==> config.mk <==
export PLATFORM = asap7
export DESIGN_NAME = axis_ingress_buf_flat
export DESIGN_NICKNAME = d
export VERILOG_FILES = /design/src/rtl/axis_ingress_buf_pkg.sv /design/src/rtl/axis_ingress_buf_if.sv /design/src/rtl/axis_ingress_buf_fifo.sv /design/src/rtl/axis_ingress_buf.sv /design/src/flat_wrapper.sv
export SDC_FILE = /design/constraint.sdc
export NUM_CORES = 1
export LEC_CHECK = 0
export ABC_AREA = 1
export BUFFER_PORTS_ARGS = -buffer_cell BUFx2_ASAP7_75t_R
export CAP_MARGIN = 20
export CORE_AREA = 1.2 1.2 28.9 20.8
export CORNER = WC
export DETAILED_ROUTE_END_ITERATION = 10
export DIE_AREA = 0 0 30.1 22
export PLACE_DENSITY = 0.64
export SYNTH_ARGS = -nofsm -noshare
export SYNTH_HDL_FRONTEND = slang
export SYNTH_SLANG_ARGS = --single-unit
==> constraint.sdc <==
# times in ps, capacitances in fF
create_clock -name clk -period 470 [get_ports clk]
set_clock_uncertainty 15 [all_clocks]
set_input_delay 117.5 -clock clk [delete_from_list [all_inputs] [get_ports clk]]
set_output_delay 117.5 -clock clk [all_outputs]
set_load 0.5 [all_outputs]
==> src/rtl/axis_ingress_buf_pkg.sv <==
// Shared types and default parameters for the ingress buffer slice.
package axis_ingress_pkg;

    typedef enum logic {
        ST_PASS    = 1'b0,
        ST_DISCARD = 1'b1
    } ingress_state_e;

    localparam int TRUNC_CNT_W     = 16;
    localparam int DEF_DATA_WIDTH  = 64;
    localparam int DEF_DEPTH       = 4;
    localparam int DEF_MAX_BEATS   = 190;

endpackage

==> src/rtl/axis_ingress_buf_if.sv <==
// AXI4-Stream bundle with the start-of-frame and truncation sidebands.
interface axis_ingress_buf_if #(
    parameter int DATA_WIDTH = 64
);
    logic [DATA_WIDTH-1:0]   tdata;
    logic [DATA_WIDTH/8-1:0] tkeep;
    logic                    tvalid;
    logic                    tready;
    logic                    tlast;
    logic                    tsof;
    logic                    ttrunc;

    modport master (output tdata, tkeep, tvalid, tlast, tsof, ttrunc, input tready);
    modport slave  (input tdata, tkeep, tvalid, tlast, tsof, ttrunc, output tready);
endinterface

==> src/rtl/axis_ingress_buf_fifo.sv <==
// Purpose: generic synchronous FIFO with registered write-ready and occupancy level.
// Latency: one cycle from write to head visibility; no bypass.
// Backpressure: wr_rdy is registered (next level < DEPTH), independent of rd_rdy combinationally.
module axis_sync_fifo #(
    parameter int WIDTH = 8,
    parameter int DEPTH = 4
) (
    input  logic                       clk,
    input  logic                       rst_n,
    input  logic                       wr_vld,
    input  logic [WIDTH-1:0]           wr_dat,
    output logic                       wr_rdy,
    output logic                       rd_vld,
    output logic [WIDTH-1:0]           rd_dat,
    input  logic                       rd_rdy,
    output logic [$clog2(DEPTH+1)-1:0] level
);
    localparam int PTR_W = $clog2(DEPTH);
    localparam int LVL_W = $clog2(DEPTH+1);

    logic [WIDTH-1:0] mem [DEPTH];
    logic [PTR_W-1:0] wr_ptr;
    logic [PTR_W-1:0] rd_ptr;
    logic             wr_en;
    logic             rd_en;
    logic [LVL_W-1:0] level_nxt;

    assign wr_en     = wr_vld && wr_rdy;
    assign rd_en     = rd_vld && rd_rdy;
    assign rd_vld    = (level != '0);
    assign rd_dat    = mem[rd_ptr];
    assign level_nxt = level + LVL_W'(wr_en) - LVL_W'(rd_en);

    // Pointers are exactly log2(DEPTH) wide, so they wrap for free.
    always_ff @(posedge clk or negedge rst_n) begin
        if (!rst_n) begin
            for (int i = 0; i < DEPTH; i++) mem[i] <= '0;
            wr_ptr <= '0;
            rd_ptr <= '0;
            level  <= '0;
            wr_rdy <= 1'b0;
        end else begin
            if (wr_en) begin
                mem[wr_ptr] <= wr_dat;
                wr_ptr      <= wr_ptr + 1'b1;
            end
            if (rd_en) rd_ptr <= rd_ptr + 1'b1;
            level  <= level_nxt;
            wr_rdy <= (level_nxt < LVL_W'(DEPTH));
        end
    end

endmodule

==> src/rtl/axis_ingress_buf.sv <==
// Purpose: buffered AXIS ingress; marks SOF, truncates frames longer than MAX_BEATS, counts truncations.
// Latency: one cycle from upstream accept to m_axis head; one beat/cycle sustained.
// Backpressure: s_axis.tready is registered FIFO space, forced high while discarding excess beats.
module axis_ingress_buf
    import axis_ingress_pkg::*;
#(
    parameter int DATA_WIDTH = DEF_DATA_WIDTH,
    parameter int DEPTH      = DEF_DEPTH,
    parameter int MAX_BEATS  = DEF_MAX_BEATS
) (
    input  logic                       clk,
    input  logic                       rst_n,
    axis_ingress_buf_if.slave          s_axis,
    axis_ingress_buf_if.master         m_axis,
    output logic                       beat_accept,
    output logic [$clog2(DEPTH+1)-1:0] fifo_level,
    output logic [TRUNC_CNT_W-1:0]     trunc_count
);
    localparam int KEEP_W = DATA_WIDTH / 8;
    localparam int CNT_W  = $clog2(MAX_BEATS);
    localparam logic [CNT_W-1:0] CNT_LAST = CNT_W'(MAX_BEATS - 1);

    typedef struct packed {
        logic [DATA_WIDTH-1:0] tdata;
        logic [KEEP_W-1:0]     tkeep;
        logic                  last;
        logic                  sof;
        logic                  trunc;
    } entry_t;

    ingress_state_e   state;
    logic [CNT_W-1:0] beat_cnt;
    logic             fifo_wr_rdy;
    logic             fifo_rd_vld;
    logic             at_limit;
    logic             wr_vld;
    entry_t           wr_entry;
    entry_t           rd_entry;

    assign s_axis.tready = fifo_wr_rdy || (state == ST_DISCARD);
    assign beat_accept   = s_axis.tvalid && s_axis.tready;
    assign at_limit      = (beat_cnt == CNT_LAST);
    assign wr_vld        = beat_accept && (state == ST_PASS);

    // A real tlast on the limit beat is a legal max-length frame, not a truncation.
    assign wr_entry.tdata = s_axis.tdata;
    assign wr_entry.tkeep = s_axis.tkeep;
    assign wr_entry.last  = s_axis.tlast || at_limit;
    assign wr_entry.sof   = (beat_cnt == '0);
    assign wr_entry.trunc = !s_axis.tlast && at_limit;

    always_ff @(posedge clk or negedge rst_n) begin
        if (!rst_n) begin
            state       <= ST_PASS;
            beat_cnt    <= '0;
            trunc_count <= '0;
        end else if (beat_accept) begin
            case (state)
                ST_PASS: begin
                    if (s_axis.tlast) begin
                        beat_cnt <= '0;
                    end else if (at_limit) begin
                        beat_cnt <= '0;
                        state    <= ST_DISCARD;
                        if (trunc_count != '1) trunc_count <= trunc_count + 1'b1;
                    end else begin
                        beat_cnt <= beat_cnt + 1'b1;
                    end
                end
                ST_DISCARD: begin
                    if (s_axis.tlast) state <= ST_PASS;
                end
                default: state <= ST_PASS;
            endcase
        end
    end

    axis_sync_fifo #(
        .WIDTH ($bits(entry_t)),
        .DEPTH (DEPTH)
    ) u_fifo (
        .clk    (clk),
        .rst_n  (rst_n),
        .wr_vld (wr_vld),
        .wr_dat (wr_entry),
        .wr_rdy (fifo_wr_rdy),
        .rd_vld (fifo_rd_vld),
        .rd_dat (rd_entry),
        .rd_rdy (m_axis.tready),
        .level  (fifo_level)
    );

    assign m_axis.tvalid = fifo_rd_vld;
    assign m_axis.tdata  = rd_entry.tdata;
    assign m_axis.tkeep  = rd_entry.tkeep;
    assign m_axis.tlast  = rd_entry.last;
    assign m_axis.tsof   = rd_entry.sof;
    assign m_axis.ttrunc = rd_entry.trunc;

endmodule
==> src/flat_wrapper.sv <==
// flat-port wrapper written by rule: the top's interface ports become plain ports
module axis_ingress_buf_flat import axis_ingress_pkg::*;
#(
    parameter int DATA_WIDTH = DEF_DATA_WIDTH,
    parameter int DEPTH      = DEF_DEPTH,
    parameter int MAX_BEATS  = DEF_MAX_BEATS
)
  (clk, rst_n, beat_accept, fifo_level, trunc_count, s_axis_tdata, s_axis_tkeep, s_axis_tvalid, s_axis_tlast, s_axis_tsof, s_axis_ttrunc, s_axis_tready, m_axis_tdata, m_axis_tkeep, m_axis_tvalid, m_axis_tlast, m_axis_tsof, m_axis_ttrunc, m_axis_tready);
  axis_ingress_buf_if #(.DATA_WIDTH(DATA_WIDTH)) s_axis_i ();
  axis_ingress_buf_if #(.DATA_WIDTH(DATA_WIDTH)) m_axis_i ();
  input  logic clk;
  input  logic rst_n;
  output logic beat_accept;
  output logic [$clog2(DEPTH+1)-1:0] fifo_level;
  output logic [TRUNC_CNT_W-1:0] trunc_count;
  input wire logic [$bits(s_axis_i.tdata)-1:0] s_axis_tdata;
  input wire logic [$bits(s_axis_i.tkeep)-1:0] s_axis_tkeep;
  input wire logic [$bits(s_axis_i.tvalid)-1:0] s_axis_tvalid;
  input wire logic [$bits(s_axis_i.tlast)-1:0] s_axis_tlast;
  input wire logic [$bits(s_axis_i.tsof)-1:0] s_axis_tsof;
  input wire logic [$bits(s_axis_i.ttrunc)-1:0] s_axis_ttrunc;
  output wire logic [$bits(s_axis_i.tready)-1:0] s_axis_tready;
  output wire logic [$bits(m_axis_i.tdata)-1:0] m_axis_tdata;
  output wire logic [$bits(m_axis_i.tkeep)-1:0] m_axis_tkeep;
  output wire logic [$bits(m_axis_i.tvalid)-1:0] m_axis_tvalid;
  output wire logic [$bits(m_axis_i.tlast)-1:0] m_axis_tlast;
  output wire logic [$bits(m_axis_i.tsof)-1:0] m_axis_tsof;
  output wire logic [$bits(m_axis_i.ttrunc)-1:0] m_axis_ttrunc;
  input wire logic [$bits(m_axis_i.tready)-1:0] m_axis_tready;
  assign s_axis_i.tdata = s_axis_tdata;
  assign s_axis_i.tkeep = s_axis_tkeep;
  assign s_axis_i.tvalid = s_axis_tvalid;
  assign s_axis_i.tlast = s_axis_tlast;
  assign s_axis_i.tsof = s_axis_tsof;
  assign s_axis_i.ttrunc = s_axis_ttrunc;
  assign s_axis_tready = s_axis_i.tready;
  assign m_axis_tdata = m_axis_i.tdata;
  assign m_axis_tkeep = m_axis_i.tkeep;
  assign m_axis_tvalid = m_axis_i.tvalid;
  assign m_axis_tlast = m_axis_i.tlast;
  assign m_axis_tsof = m_axis_i.tsof;
  assign m_axis_ttrunc = m_axis_i.ttrunc;
  assign m_axis_i.tready = m_axis_tready;
  axis_ingress_buf #(.DATA_WIDTH(DATA_WIDTH), .DEPTH(DEPTH), .MAX_BEATS(MAX_BEATS)) u_core (.clk(clk), .rst_n(rst_n), .s_axis(s_axis_i), .m_axis(m_axis_i), .beat_accept(beat_accept), .fifo_level(fifo_level), .trunc_count(trunc_count));
endmodule
==> impl_metrics.xml, run 1 <==
<?xml version="1.0" encoding="UTF-8"?>
<metrics>
  <group name="status">
    <metric name="outcome" unit="">finished with violations</metric>
    <metric name="violations" unit="">setup timing</metric>
  </group>
  <group name="power">
    <metric name="net-switching-power" unit="mW">1.21</metric>
    <metric name="power_frac_seq" unit="%">37.1</metric>
    <metric name="cellLeakagePower" unit="nW">2590</metric>
    <metric name="power.clock.fraction" unit="%">13.4</metric>
    <metric name="p_int" unit="mW">2.34</metric>
    <metric name="vdd.ir_drop.worst" unit="uV">3390</metric>
    <metric name="pwrdens" unit="mW/mm^2">12500</metric>
    <metric name="power.switching_fraction" unit="%">34.0</metric>
    <metric name="p_comb_share" unit="%">49.5</metric>
  </group>
  <group name="detailed_routing">
    <metric name="wirelength_m2" unit="um">2080</metric>
    <metric name="vias_per_cell" unit="">7.08</metric>
    <metric name="m4RoutedLength" unit="um">464</metric>
    <metric name="antenna_violating_nets_post_route" unit="">0</metric>
    <metric name="first_iter_violations" unit="">397</metric>
    <metric name="drtPass1Iterations" unit="">3</metric>
    <metric name="uppermost_metal_layer_occupied_by_signal_nets" unit="">M5</metric>
    <metric name="wire_per_inst" unit="um">2.23</metric>
    <metric name="dr_total_vias" unit="">16400</metric>
    <metric name="wl_m3" unit="um">2440</metric>
    <metric name="routed_wirelength" unit="um">5170</metric>
    <metric name="drt_drc_violations_left" unit="">0</metric>
  </group>
  <group name="grt">
    <metric name="via_count_of_the_first_global_routing_pass" unit="">15400</metric>
    <metric name="grt_remaining_overflow" unit="">0</metric>
    <metric name="total_grt_usage" unit="%">9.26</metric>
    <metric name="global_route_wire_length_before_repair" unit="um">8090</metric>
    <metric name="grt_max_degree" unit="">70</metric>
  </group>
  <group name="critical_path">
    <metric name="timing.critical_path.fanout_max" unit="">18</metric>
    <metric name="startpoint_type_of_the_worst_setup_path" unit="">register</metric>
    <metric name="timing.setup.critical_path_class" unit="">reg2out</metric>
    <metric name="critPathCaptureType" unit="">output pin</metric>
    <metric name="critPathArrivalTime" unit="ps">469</metric>
    <metric name="required" unit="ps">338</metric>
  </group>
  <group name="synthesis">
    <metric name="syn_area_cell" unit="sq um">0.149</metric>
    <metric name="syn-instance-count" unit="">1599</metric>
    <metric name="ys_seq_elements" unit="">333</metric>
    <metric name="syn-cell-area" unit="sq um">239</metric>
    <metric name="synth.area.top_cells" unit="">DFFASRHQNx1 53%, AO21x1 22%, NOR2x1 12%</metric>
    <metric name="netlist.area_leader.share" unit="%">52.9</metric>
    <metric name="post_synth_num_cell_types" unit="">29</metric>
    <metric name="cell_taking_the_most_area_after_synthesis" unit="">DFFASRHQNx1</metric>
    <metric name="synth.yosys.warnings" unit="">1</metric>
    <metric name="post_synthesis_sequential_area_ratio" unit="%">52.9</metric>
  </group>
  <group name="run">
    <metric name="maxCapViolations" unit="">0</metric>
  </group>
  <group name="timing">
    <metric name="min_clock_period_post_route" unit="ps">601</metric>
    <metric name="final-max-slew-violation-count" unit="">0</metric>
    <metric name="rsz_0062_raised_after_global_routing" unit="">yes</metric>
    <metric name="setup_ws" unit="ps">-131</metric>
    <metric name="setup_viol_count_final" unit="">75</metric>
    <metric name="finalCritPeriodShare" unit="%">128</metric>
    <metric name="slew_headroom" unit="%">39.6</metric>
    <metric name="timing_worst_slew_pin_value" unit="ps">193</metric>
    <metric name="timing_limited_maximum_frequency" unit="MHz">1660</metric>
    <metric name="timing.final.hold_violations" unit="">0</metric>
  </group>
  <group name="placement">
    <metric name="dp_slack" unit="ps">-6.24</metric>
    <metric name="numPortBuffers" unit="">173</metric>
    <metric name="dpl.hpwl" unit="um">3510</metric>
    <metric name="last_weighted_congestion_value_of_the_routability_driven_placer" unit="">0.556</metric>
    <metric name="placed_cells_incl_taps" unit="">2279</metric>
  </group>
  <group name="floorplan">
    <metric name="chipHeight" unit="um">22</metric>
    <metric name="i_o_pin_count" unit="">176</metric>
    <metric name="starting_density" unit="%">44.4</metric>
    <metric name="design.core.area" unit="sq um">537</metric>
    <metric name="dieArea" unit="sq um">662</metric>
    <metric name="floorplan.die.width" unit="um">30.1</metric>
    <metric name="std_cell_rows" unit="">72</metric>
  </group>
  <group name="final_layout">
    <metric name="final.fill_count" unit="">2736</metric>
    <metric name="post_route_cells_drive_above_1_share" unit="%">17.1</metric>
    <metric name="antenna-diode-count" unit="">0</metric>
    <metric name="fin_util" unit="%">52.7</metric>
    <metric name="area_delta_synth_final" unit="%">18.7</metric>
    <metric name="layout.cells.non_filler" unit="">2321</metric>
    <metric name="finalNetCount" unit="">2210</metric>
  </group>
  <group name="clock_tree">
    <metric name="clock_latency" unit="ps">127</metric>
    <metric name="clock_tree.root_cell" unit="">BUFx8</metric>
    <metric name="cts_tree" unit="">built</metric>
    <metric name="ctsHtreeMaxLevel" unit="">1</metric>
    <metric name="numCtsBuffers" unit="">19</metric>
    <metric name="clock_slew_at_the_register_clock_pins_of_the_worst_setup_and_hold_paths" unit="ps">24</metric>
    <metric name="clock_tree.buffer_depth" unit="">3</metric>
    <metric name="clock-sinks" unit="">333</metric>
  </group>
  <group name="hold_path">
    <metric name="hold_path_class" unit="">in2reg</metric>
  </group>
</metrics>
logic make-up after synthesis:
group / share of synthesized area [%]
AOI/OAI and AO/OA: 23.2
xor gates and xnor gates: 1.34
adders and majority gates: 0.0855
buffers and inverters: 5.37
DFF: 52.9
other: 0.0183
and+or+nand+nor: 17.1
path summary, 6_finish.rpt:
check,cells past startpoint,end,slack [ps],start
max in group asynchronous,3,u_core.u_fifo.mem[87],248,rst_n
hold / removal,2,u_core.u_fifo.mem[156],10,s_axis_tkeep[3]
min in group asynchronous,2,u_core.u_fifo.mem[103],12,rst_n
hold reg to reg,2,u_core.trunc_count[15],90,u_core.trunc_count[15]
setup / recovery,7,m_axis_tsof,-131,u_core.u_fifo.rd_ptr[1]
setup reg to reg,6,u_core.u_fifo.mem[33],11,u_core.u_fifo.wr_rdy
cell type report:
class | count | area [sq um] | area share [%]
Inverter | 38 | 2.10 | 0.741
Sequential cell | 333 | 126 | 44.5
Clock buffer | 30 | 7.46 | 2.63
Tie cell | 333 | 14.6 | 5.14
Tap cell | 181 | 5.28 | 1.86
Multi-Input combinational cell | 1107 | 99.9 | 35.2
Clock inverter | 1 | 0.0729 | 0.0257
Timing Repair Buffer | 298 | 27.9 | 9.83
synth_stat cells (all sizes together):
cell       instances
NOR3               1
OAI21             16
AOI21              3
NAND3              4
DFFASRHQN        333
XNOR2              2
FA                 1
NAND2            110
AOI211             1
NOR2             321
AO21             604
INV               38
XOR2              18
AND2               6
AND3              12
OA21               2
OR3                2
OR4                2
AND4               1
TIEHI              1
AND5               1
BUF              120
registers in the layout, indices dropped and copies added, names as in the netlist:
signal,count
u_core.trunc_count,16
u_core.u_fifo.level,3
u_core.beat_cnt,8
u_core.u_fifo.rd_ptr,2
u_core.state,1
u_core.u_fifo.wr_ptr,2
u_core.u_fifo.wr_rdy,1
u_core.u_fifo.mem,300
through the flow:
stage | instance area (sq um) | total power, mW | hold slack (ps) | setup TNS, ps
floorplan | 253 | 2.61 | 74.3 | 0
global placement | 272 | 3.00 | 87.6 | -46.5
detailed placement | 272 | 3.01 | 87.8 | -81.2
CTS | 282 | 3.53 | 5.13 | -9676
global route | 283 | 3.70 | 3.15 | -10971
finish | 283 | 3.55 | 10.3 | -9244
power groups by stage:
stage	Sequential, mW	Combinational (mW)	Clock, mW
final	1.32	1.76	0.476
after global routing	1.34	1.85	0.505
after CTS	1.32	1.73	0.484
after detailed placement	1.33	1.69	0
after global placement	1.32	1.67	0
after floorplan	1.31	1.30	0
critical path, cell delays in order, from the launching register on:
cell and delay, ps:
DFFASRHQNx1 93, BUFx6f 47, INVx11 27, BUFx12f 39
AO21x1 34, AO21x1 36, NAND2x1 28, BUFx3 33
per-layer routing:
layer	vias to the layer above	track usage (%)
M1	6028	-
M2	9336	23.3
M3	918	18.4
M4	141	1.88
M5	0	1.91
M6	0	0
M7	-	0
cell usage in the layout (no fill, tap or decap), types with 8 or more instances in the layout:
cell,netlist,routed
OAI21x1,16,16
AO21x1,604,604
BUFx2,74,177
AND3x1,12,11
INVx1,37,35
NOR2x1,318,318
NAND2x1,109,109
BUFx6f,2,39
BUFx8,0,10
BUFx3,34,60
BUFx12f,9,8
XOR2x2,18,18
DFFASRHQNx1,333,333
TIEHIx1,1,333
BUFx16f,0,16
what timing repair did:
action | CTS | global route
setup buffers | 4 | 3
gates resized for setup | 37 | 51
hold buffers | 2 | 0
pin swaps | 3 | 4
endpoints found under the hold margin | 11 | 0
cloned | 1 | 1
endpoints found under the setup margin | 77 | 152
Power figures use the tool's default switching activity.
==> run 2: changes to the inputs <==
==> constraint.sdc (replaced) <==
# times in ps, capacitances in fF
create_clock -name clk -period 470 [get_ports clk]
set_clock_uncertainty 15 [all_clocks]
set_input_delay 94 -clock clk [delete_from_list [all_inputs] [get_ports clk]]
set_output_delay 94 -clock clk [all_outputs]
set_load 0.5 [all_outputs]
==> run 2 against run 1 <==
  * The flow still finishes with violations (setup timing)
  * Utilization up 0.90 points
  * Routed wire length increased by 0.99%
  * Die area stayed put
  * Hold slack better by 1.1 ps
  * Design area grew 1.7%
  * First-iteration DRC count up 10%
  * Clock power shrank 5.9%
  * Count of clock-buffer cells in the layout unchanged
  * Critical path type unchanged
  * Highest routed layer unchanged
==> impl_metrics.xml, run 2 (synthesis results as in run 1) <==
<?xml version="1.0" encoding="UTF-8"?>
<metrics>
  <group name="critical_path">
    <metric name="critPathCaptureType" unit="">output pin</metric>
    <metric name="critPathArrivalTime" unit="ps">476</metric>
    <metric name="timing.critical_path.fanout_max" unit="">8</metric>
    <metric name="ff2ff_setup_slack" unit="ps">14</metric>
    <metric name="r2r-start" unit="">u_core.u_fifo.wr_rdy</metric>
    <metric name="required" unit="ps">361</metric>
    <metric name="critPathLaunch" unit="">u_core.u_fifo.rd_ptr[1]</metric>
    <metric name="worst_r2r_endpoint" unit="">u_core.u_fifo.mem[269]</metric>
    <metric name="timing.reg2reg.worst_path_depth" unit="">6</metric>
    <metric name="worst_setup_endpoint" unit="">m_axis_tdata[57]</metric>
    <metric name="worstPathCellList" unit="">BUFx6f, INVx6, BUFx3, AO21x1, AO21x1, NAND2x1, BUFx2</metric>
    <metric name="crit_path_top_delay_cell" unit="">DFFASRHQNx1</metric>
    <metric name="crit_top_cell" unit="">AO21x1</metric>
    <metric name="startpoint_type_of_the_worst_setup_path" unit="">register</metric>
    <metric name="timing.setup.critical_path_class" unit="">reg2out</metric>
    <metric name="worst_path_largest_cell_delay" unit="ps">104</metric>
  </group>
  <group name="timing">
    <metric name="final-max-slew-violation-count" unit="">0</metric>
    <metric name="min_clock_period_post_route" unit="ps">585</metric>
    <metric name="timing_worst_slew_pin_value" unit="ps">245</metric>
    <metric name="slew_headroom" unit="%">23.4</metric>
    <metric name="setup_viol_count_final" unit="">75</metric>
    <metric name="rsz_0062_raised_after_global_routing" unit="">yes</metric>
    <metric name="finalCritPeriodShare" unit="%">124</metric>
    <metric name="setup_ws" unit="ps">-115</metric>
    <metric name="timing.final.hold_violations" unit="">0</metric>
    <metric name="timing_limited_maximum_frequency" unit="MHz">1710</metric>
  </group>
  <group name="floorplan">
    <metric name="design.core.area" unit="sq um">537</metric>
    <metric name="floorplan.die.width" unit="um">30.1</metric>
    <metric name="i_o_pin_count" unit="">176</metric>
    <metric name="dieArea" unit="sq um">662</metric>
    <metric name="starting_density" unit="%">44.4</metric>
    <metric name="std_cell_rows" unit="">72</metric>
    <metric name="chipHeight" unit="um">22</metric>
  </group>
  <group name="detailed_routing">
    <metric name="routed_wirelength" unit="um">5220</metric>
    <metric name="wire_per_inst" unit="um">2.18</metric>
    <metric name="drt_drc_violations_left" unit="">0</metric>
    <metric name="dr_total_vias" unit="">16800</metric>
    <metric name="drtPass1Iterations" unit="">3</metric>
    <metric name="wirelength_m2" unit="um">2080</metric>
    <metric name="wl_m3" unit="um">2450</metric>
    <metric name="first_iter_violations" unit="">438</metric>
    <metric name="vias_per_cell" unit="">7.01</metric>
    <metric name="m4RoutedLength" unit="um">543</metric>
    <metric name="antenna_violating_nets_post_route" unit="">0</metric>
  </group>
  <group name="clock_tree">
    <metric name="ctsHtreeMaxLevel" unit="">1</metric>
    <metric name="cts_tree" unit="">built</metric>
    <metric name="clock_tree.root_cell" unit="">BUFx8</metric>
    <metric name="clock_slew_at_the_register_clock_pins_of_the_worst_setup_and_hold_paths" unit="ps">23</metric>
    <metric name="clock-sinks" unit="">333</metric>
    <metric name="clock_tree.buffer_depth" unit="">3</metric>
    <metric name="clock_latency" unit="ps">126</metric>
    <metric name="numCtsBuffers" unit="">19</metric>
  </group>
  <group name="hold_path">
    <metric name="hold_path_class" unit="">in2async</metric>
  </group>
  <group name="grt">
    <metric name="grt_remaining_overflow" unit="">0</metric>
    <metric name="total_grt_usage" unit="%">9.47</metric>
    <metric name="grt_max_degree" unit="">76</metric>
    <metric name="global_route_wire_length_before_repair" unit="um">8270</metric>
    <metric name="via_count_of_the_first_global_routing_pass" unit="">15700</metric>
  </group>
  <group name="final_layout">
    <metric name="sequential_cell_area" unit="sq um">126</metric>
    <metric name="fin_area" unit="sq um">288</metric>
    <metric name="multiInputGateArea" unit="sq um">99.8</metric>
    <metric name="final.fill_count" unit="">2793</metric>
    <metric name="mostFrequentLayoutCell" unit="">AO21x1</metric>
    <metric name="post_route_cells_drive_above_1_share" unit="%">19.9</metric>
    <metric name="area_delta_synth_final" unit="%">20.7</metric>
    <metric name="largest-register" unit="">u_core.u_fifo.mem</metric>
    <metric name="finalNetCount" unit="">2287</metric>
    <metric name="most_frequent_cells_in_the_layout" unit="">604 x AO21x1, 333 x DFFASRHQNx1, 333 x TIEHIx1</metric>
    <metric name="largest_reg_flops" unit="">300</metric>
    <metric name="antenna-diode-count" unit="">0</metric>
    <metric name="reg.largest.list" unit="">u_core.u_fifo.mem (300), u_core.trunc_count (16), u_core.beat_cnt (8)</metric>
  </group>
  <group name="placement">
    <metric name="placement.cell_area" unit="sq um">272</metric>
    <metric name="numPortBuffers" unit="">173</metric>
    <metric name="dpl.hpwl" unit="um">3470</metric>
    <metric name="dp_slack" unit="ps">-5.46</metric>
    <metric name="last_weighted_congestion_value_of_the_routability_driven_placer" unit="">0.554</metric>
  </group>
  <group name="status">
    <metric name="violations" unit="">setup timing</metric>
    <metric name="outcome" unit="">finished with violations</metric>
  </group>
  <group name="power">
    <metric name="cellLeakagePower" unit="nW">2640</metric>
    <metric name="pwrdens" unit="mW/mm^2">12300</metric>
    <metric name="vdd.ir_drop.worst" unit="uV">3490</metric>
  </group>
  <group name="run">
    <metric name="maxCapViolations" unit="">0</metric>
  </group>
</metrics>
==> run 2: cell count changes in the layout (fill, tap and decap cells not counted), sizes merged <==
cell and change:
BUF +75, INV +3, CKINVDC -1
==> run 2: worst min path at each step <==
stage	start	to
finish	rst_n	u_core.u_fifo.mem[28]
global route	s_axis_tkeep[3]	u_core.u_fifo.mem[6]
CTS	s_axis_tdata[6]	u_core.u_fifo.mem[167]
detailed placement	u_core.trunc_count[15]	u_core.trunc_count[15]
global placement	u_core.trunc_count[15]	u_core.trunc_count[15]
floorplan	rst_n	u_core.beat_cnt[0]
==> run 2: cell type report <==
class	count	share of cell area, %
flip-flops and latches	333	43.8
inverters	38	0.647
clock inverters	1	0.0253
repair inverters	2	0.0607
repair buffers	373	11.6
multi-input cells	1107	34.6
clock buffers	30	2.36
well taps	181	1.83
tie cells	333	5.05
==> run 2: critical path: cells and delay by family (launching register included) <==
family | cells | cell delay [ps]
AO/OA/AOI/OAI | 2 | 72
buffers and inverters | 4 | 149
flip-flops | 1 | 104
AND/OR/NAND/NOR | 1 | 20
==> run 2: per-layer routing <==
metal	global-route usage [%]	up-vias	part of all wire, %
M5	1.43	0	2.7
M7	0	-	0
M1	-	6182	-
M4	1.96	148	10
M6	0	0	0
M2	24.6	9465	40
M3	18.5	1023	47
==> run 2: metrics by stage <==
step	power, mW	hold slack (ps)	cells	util (%)	setup TNS [ps]
4_1_cts	3.55	9.24	2396	53.5	-8303
3_5_place_dp	3.02	86.8	2274	50.7	-26.4
2_1_floorplan	2.61	50.8	1931	-	0
5_1_grt	3.70	7.61	2398	53.6	-9370
3_3_place_gp	3.01	89.6	2274	50.7	-11.7
6_report	3.55	11.4	2398	53.6	-8012
==> run 2: report_power, final <==
| part | switching [mW] | internal [mW] | leakage (nW) |
|---|---|---|---|
| clock network | 0.216 | 0.231 | 143 |
| registers | 0.219 | 1.10 | 774 |
| logic | 0.782 | 0.998 | 1730 |
==> run 2: what timing repair did <==
item | 4_1_cts | 5_1_grt
pin swaps | 7 | 7
setup buffers | 11 | 1
setup endpoints to repair | 75 | 77
hold endpoints to repair | 360 | 0
cloned | 3 | 1
resized for setup | 59 | 13
hold buffers | 77 | 0
==> run 3: changes to the inputs <==
--- a/config.mk
+++ b/config.mk
@@ -13,6 +13,7 @@
 export DETAILED_ROUTE_END_ITERATION = 10
 export DIE_AREA = 0 0 30.1 22
 export PLACE_DENSITY = 0.64
+export REMOVE_ABC_BUFFERS = 1
 export SYNTH_ARGS = -nofsm -noshare
 export SYNTH_HDL_FRONTEND = slang
 export SYNTH_SLANG_ARGS = --single-unit
==> run 3 against run 2 <==
  * The flow still finishes with violations (setup timing)
  * Largest power group unchanged
  * Hold slack got worse by 1.5 ps
  * Critical path depth unchanged
  * First-iteration DRC count fell by 6.4%
  * Design area grew 1.7%
  * Highest routed layer unchanged
==> impl_metrics.xml, run 3 (synthesis results as in run 1) <==
<?xml version="1.0" encoding="UTF-8"?>
<metrics>
  <group name="status">
    <metric name="outcome" unit="">finished with violations</metric>
    <metric name="violations" unit="">setup timing</metric>
  </group>
  <group name="timing">
    <metric name="setup_ws" unit="ps">-106</metric>
    <metric name="finalCritPeriodShare" unit="%">123</metric>
    <metric name="slew_headroom" unit="%">42.4</metric>
    <metric name="final-max-slew-violation-count" unit="">0</metric>
    <metric name="setup_viol_count_final" unit="">75</metric>
    <metric name="timing.final.hold_violations" unit="">0</metric>
    <metric name="min_clock_period_post_route" unit="ps">576</metric>
    <metric name="final.hold.worst_slack" unit="ps">9.85</metric>
    <metric name="timing_limited_maximum_frequency" unit="MHz">1730</metric>
    <metric name="timing_worst_slew_pin_value" unit="ps">184</metric>
    <metric name="rsz_0062_raised_after_global_routing" unit="">yes</metric>
  </group>
  <group name="clock_tree">
    <metric name="ctsHtreeMaxLevel" unit="">1</metric>
    <metric name="cts_tree" unit="">built</metric>
    <metric name="clock_latency" unit="ps">126</metric>
    <metric name="clock_tree.buffer_depth" unit="">3</metric>
    <metric name="numCtsBuffers" unit="">19</metric>
    <metric name="clock_tree.root_cell" unit="">BUFx8</metric>
    <metric name="clock_slew_at_the_register_clock_pins_of_the_worst_setup_and_hold_paths" unit="ps">24</metric>
    <metric name="clock-sinks" unit="">333</metric>
  </group>
  <group name="detailed_routing">
    <metric name="drt_drc_violations_left" unit="">0</metric>
    <metric name="drtPass1Iterations" unit="">4</metric>
    <metric name="antenna_violating_nets_post_route" unit="">0</metric>
    <metric name="routed_wirelength" unit="um">5270</metric>
    <metric name="vias_per_cell" unit="">7.01</metric>
    <metric name="first_iter_violations" unit="">410</metric>
    <metric name="wire_per_inst" unit="um">2.17</metric>
    <metric name="dr_total_vias" unit="">17000</metric>
  </group>
  <group name="final_layout">
    <metric name="multiInputGateArea" unit="sq um">99.9</metric>
    <metric name="largest-register" unit="">u_core.u_fifo.mem</metric>
    <metric name="mostFrequentLayoutCell" unit="">AO21x1</metric>
    <metric name="most_frequent_cells_in_the_layout" unit="">604 x AO21x1, 333 x DFFASRHQNx1, 333 x TIEHIx1</metric>
    <metric name="reg.largest.list" unit="">u_core.u_fifo.mem (300), u_core.trunc_count (16), u_core.beat_cnt (8)</metric>
    <metric name="antenna-diode-count" unit="">0</metric>
    <metric name="post_route_cells_drive_above_1_share" unit="%">20.9</metric>
    <metric name="largest_reg_flops" unit="">300</metric>
    <metric name="area_delta_synth_final" unit="%">22.8</metric>
    <metric name="sequential_cell_area" unit="sq um">126</metric>
    <metric name="finalNetCount" unit="">2308</metric>
    <metric name="final.fill_count" unit="">2722</metric>
  </group>
  <group name="run">
    <metric name="maxCapViolations" unit="">0</metric>
  </group>
  <group name="floorplan">
    <metric name="std_cell_rows" unit="">72</metric>
    <metric name="i_o_pin_count" unit="">176</metric>
    <metric name="design.core.area" unit="sq um">537</metric>
    <metric name="chipHeight" unit="um">22</metric>
    <metric name="starting_density" unit="%">44.4</metric>
    <metric name="floorplan.die.width" unit="um">30.1</metric>
    <metric name="dieArea" unit="sq um">662</metric>
  </group>
  <group name="power">
    <metric name="pwrdens" unit="mW/mm^2">12500</metric>
    <metric name="cellLeakagePower" unit="nW">2750</metric>
    <metric name="vdd.ir_drop.worst" unit="uV">3850</metric>
  </group>
  <group name="critical_path">
    <metric name="critPathCaptureType" unit="">output pin</metric>
    <metric name="crit_path_top_delay_cell" unit="">DFFASRHQNx1</metric>
    <metric name="timing.setup.critical_path_class" unit="">reg2out</metric>
    <metric name="timing.critical_path.fanout_max" unit="">10</metric>
    <metric name="required" unit="ps">361</metric>
    <metric name="timing.reg2reg.worst_path_depth" unit="">9</metric>
    <metric name="worstPathCellList" unit="">BUFx6f, BUFx12f, BUFx12f, AO21x1, AO21x1, NAND2x1, BUFx3</metric>
    <metric name="critPathArrivalTime" unit="ps">467</metric>
    <metric name="worst_path_largest_cell_delay" unit="ps">93</metric>
    <metric name="startpoint_type_of_the_worst_setup_path" unit="">register</metric>
  </group>
  <group name="grt">
    <metric name="via_count_of_the_first_global_routing_pass" unit="">15500</metric>
    <metric name="grt_max_degree" unit="">64</metric>
    <metric name="global_route_wire_length_before_repair" unit="um">8290</metric>
    <metric name="grt_remaining_overflow" unit="">0</metric>
    <metric name="total_grt_usage" unit="%">9.46</metric>
  </group>
  <group name="placement">
    <metric name="numPortBuffers" unit="">173</metric>
    <metric name="last_weighted_congestion_value_of_the_routability_driven_placer" unit="">0.556</metric>
    <metric name="dp_slack" unit="ps">-5.93</metric>
    <metric name="dpl.hpwl" unit="um">3570</metric>
  </group>
  <group name="hold_path">
    <metric name="hold_path_class" unit="">in2async</metric>
  </group>
</metrics>
==> run 3: cell count changes in the layout (fill, tap and decap cells not counted), sizes merged <==
cell	before	now
BUF	403	427
INV	41	40
==> run 3: final cells by class <==
cell class	count	share of cell area, %
Sequential cell	333	43.0
Multi-Input combinational cell	1107	34.1
Timing Repair Buffer	396	12.9
Tie cell	333	4.97
Clock buffer	31	2.59
Tap cell	181	1.80
Inverter	38	0.616
Clock inverter	2	0.0547
==> run 3: path summary, 6_finish.rpt <==
path,from,to,slack [ps]
setup / recovery,u_core.u_fifo.rd_ptr[1],m_axis_tdata[6],-106
hold / removal,rst_n,u_core.u_fifo.mem[171],10
setup reg to reg,u_core.u_fifo.level[2],u_core.u_fifo.level[2],12
hold reg to reg,u_core.trunc_count[15],u_core.trunc_count[15],91
max in group asynchronous,rst_n,u_core.u_fifo.mem[178],240
min in group clk,s_axis_tdata[47],u_core.u_fifo.mem[58],15
==> run 3: per-stage QoR <==
step | total power, mW | cell area, sq um | TNS [ps] | utilization, % | std cells
floorplan | 2.59 | 242 | -252302 | - | 1811
global placement | 3.01 | 273 | -79.2 | 50.7 | 2275
detailed placement | 3.03 | 273 | -72.2 | 50.7 | 2275
CTS | 3.64 | 291 | -7540 | 54.1 | 2407
global route | 3.81 | 293 | -8761 | 54.6 | 2421
finish | 3.66 | 293 | -7288 | 54.6 | 2421
==> run 3: repair_timing <==
action	4_1_cts	5_1_grt
pin swaps	11	10
hold buffers	77	0
endpoints found under the setup margin	76	161
hold endpoints to repair	351	0
cloned	5	6
setup buffers	17	8
gates resized for setup	74	33
==> run 3: metal layers <==
| metal | track usage [%] | routed length (um) | vias to the layer above |
|---|---|---|---|
| M1 | - | - | 6226 |
| M2 | 25.1 | 2200 | 9612 |
| M3 | 18.1 | 2420 | 988 |
| M4 | 1.81 | 504 | 139 |
| M5 | 1.48 | 142 | 0 |
| M6 | 0 | 0 | 0 |
| M7 | 0 | 0 | - |
==> run 3: critical path: cells and delay by family (launching register included) <==
family / cells / cell delay (ps)
AND/OR/NAND/NOR: 1 / 28
flip-flops: 1 / 92
buffers and inverters: 4 / 143
AO/OA/AOI/OAI: 2 / 66
==> run 3: report_power, final <==
group          leakage [nW]  switching [mW]  total, mW  internal [mW]
Combinational          1810           0.797       1.85           1.05
Clock                   163           0.222      0.485          0.263
Sequential              774           0.219       1.32           1.10
Total                  2750            1.24       3.66           2.42
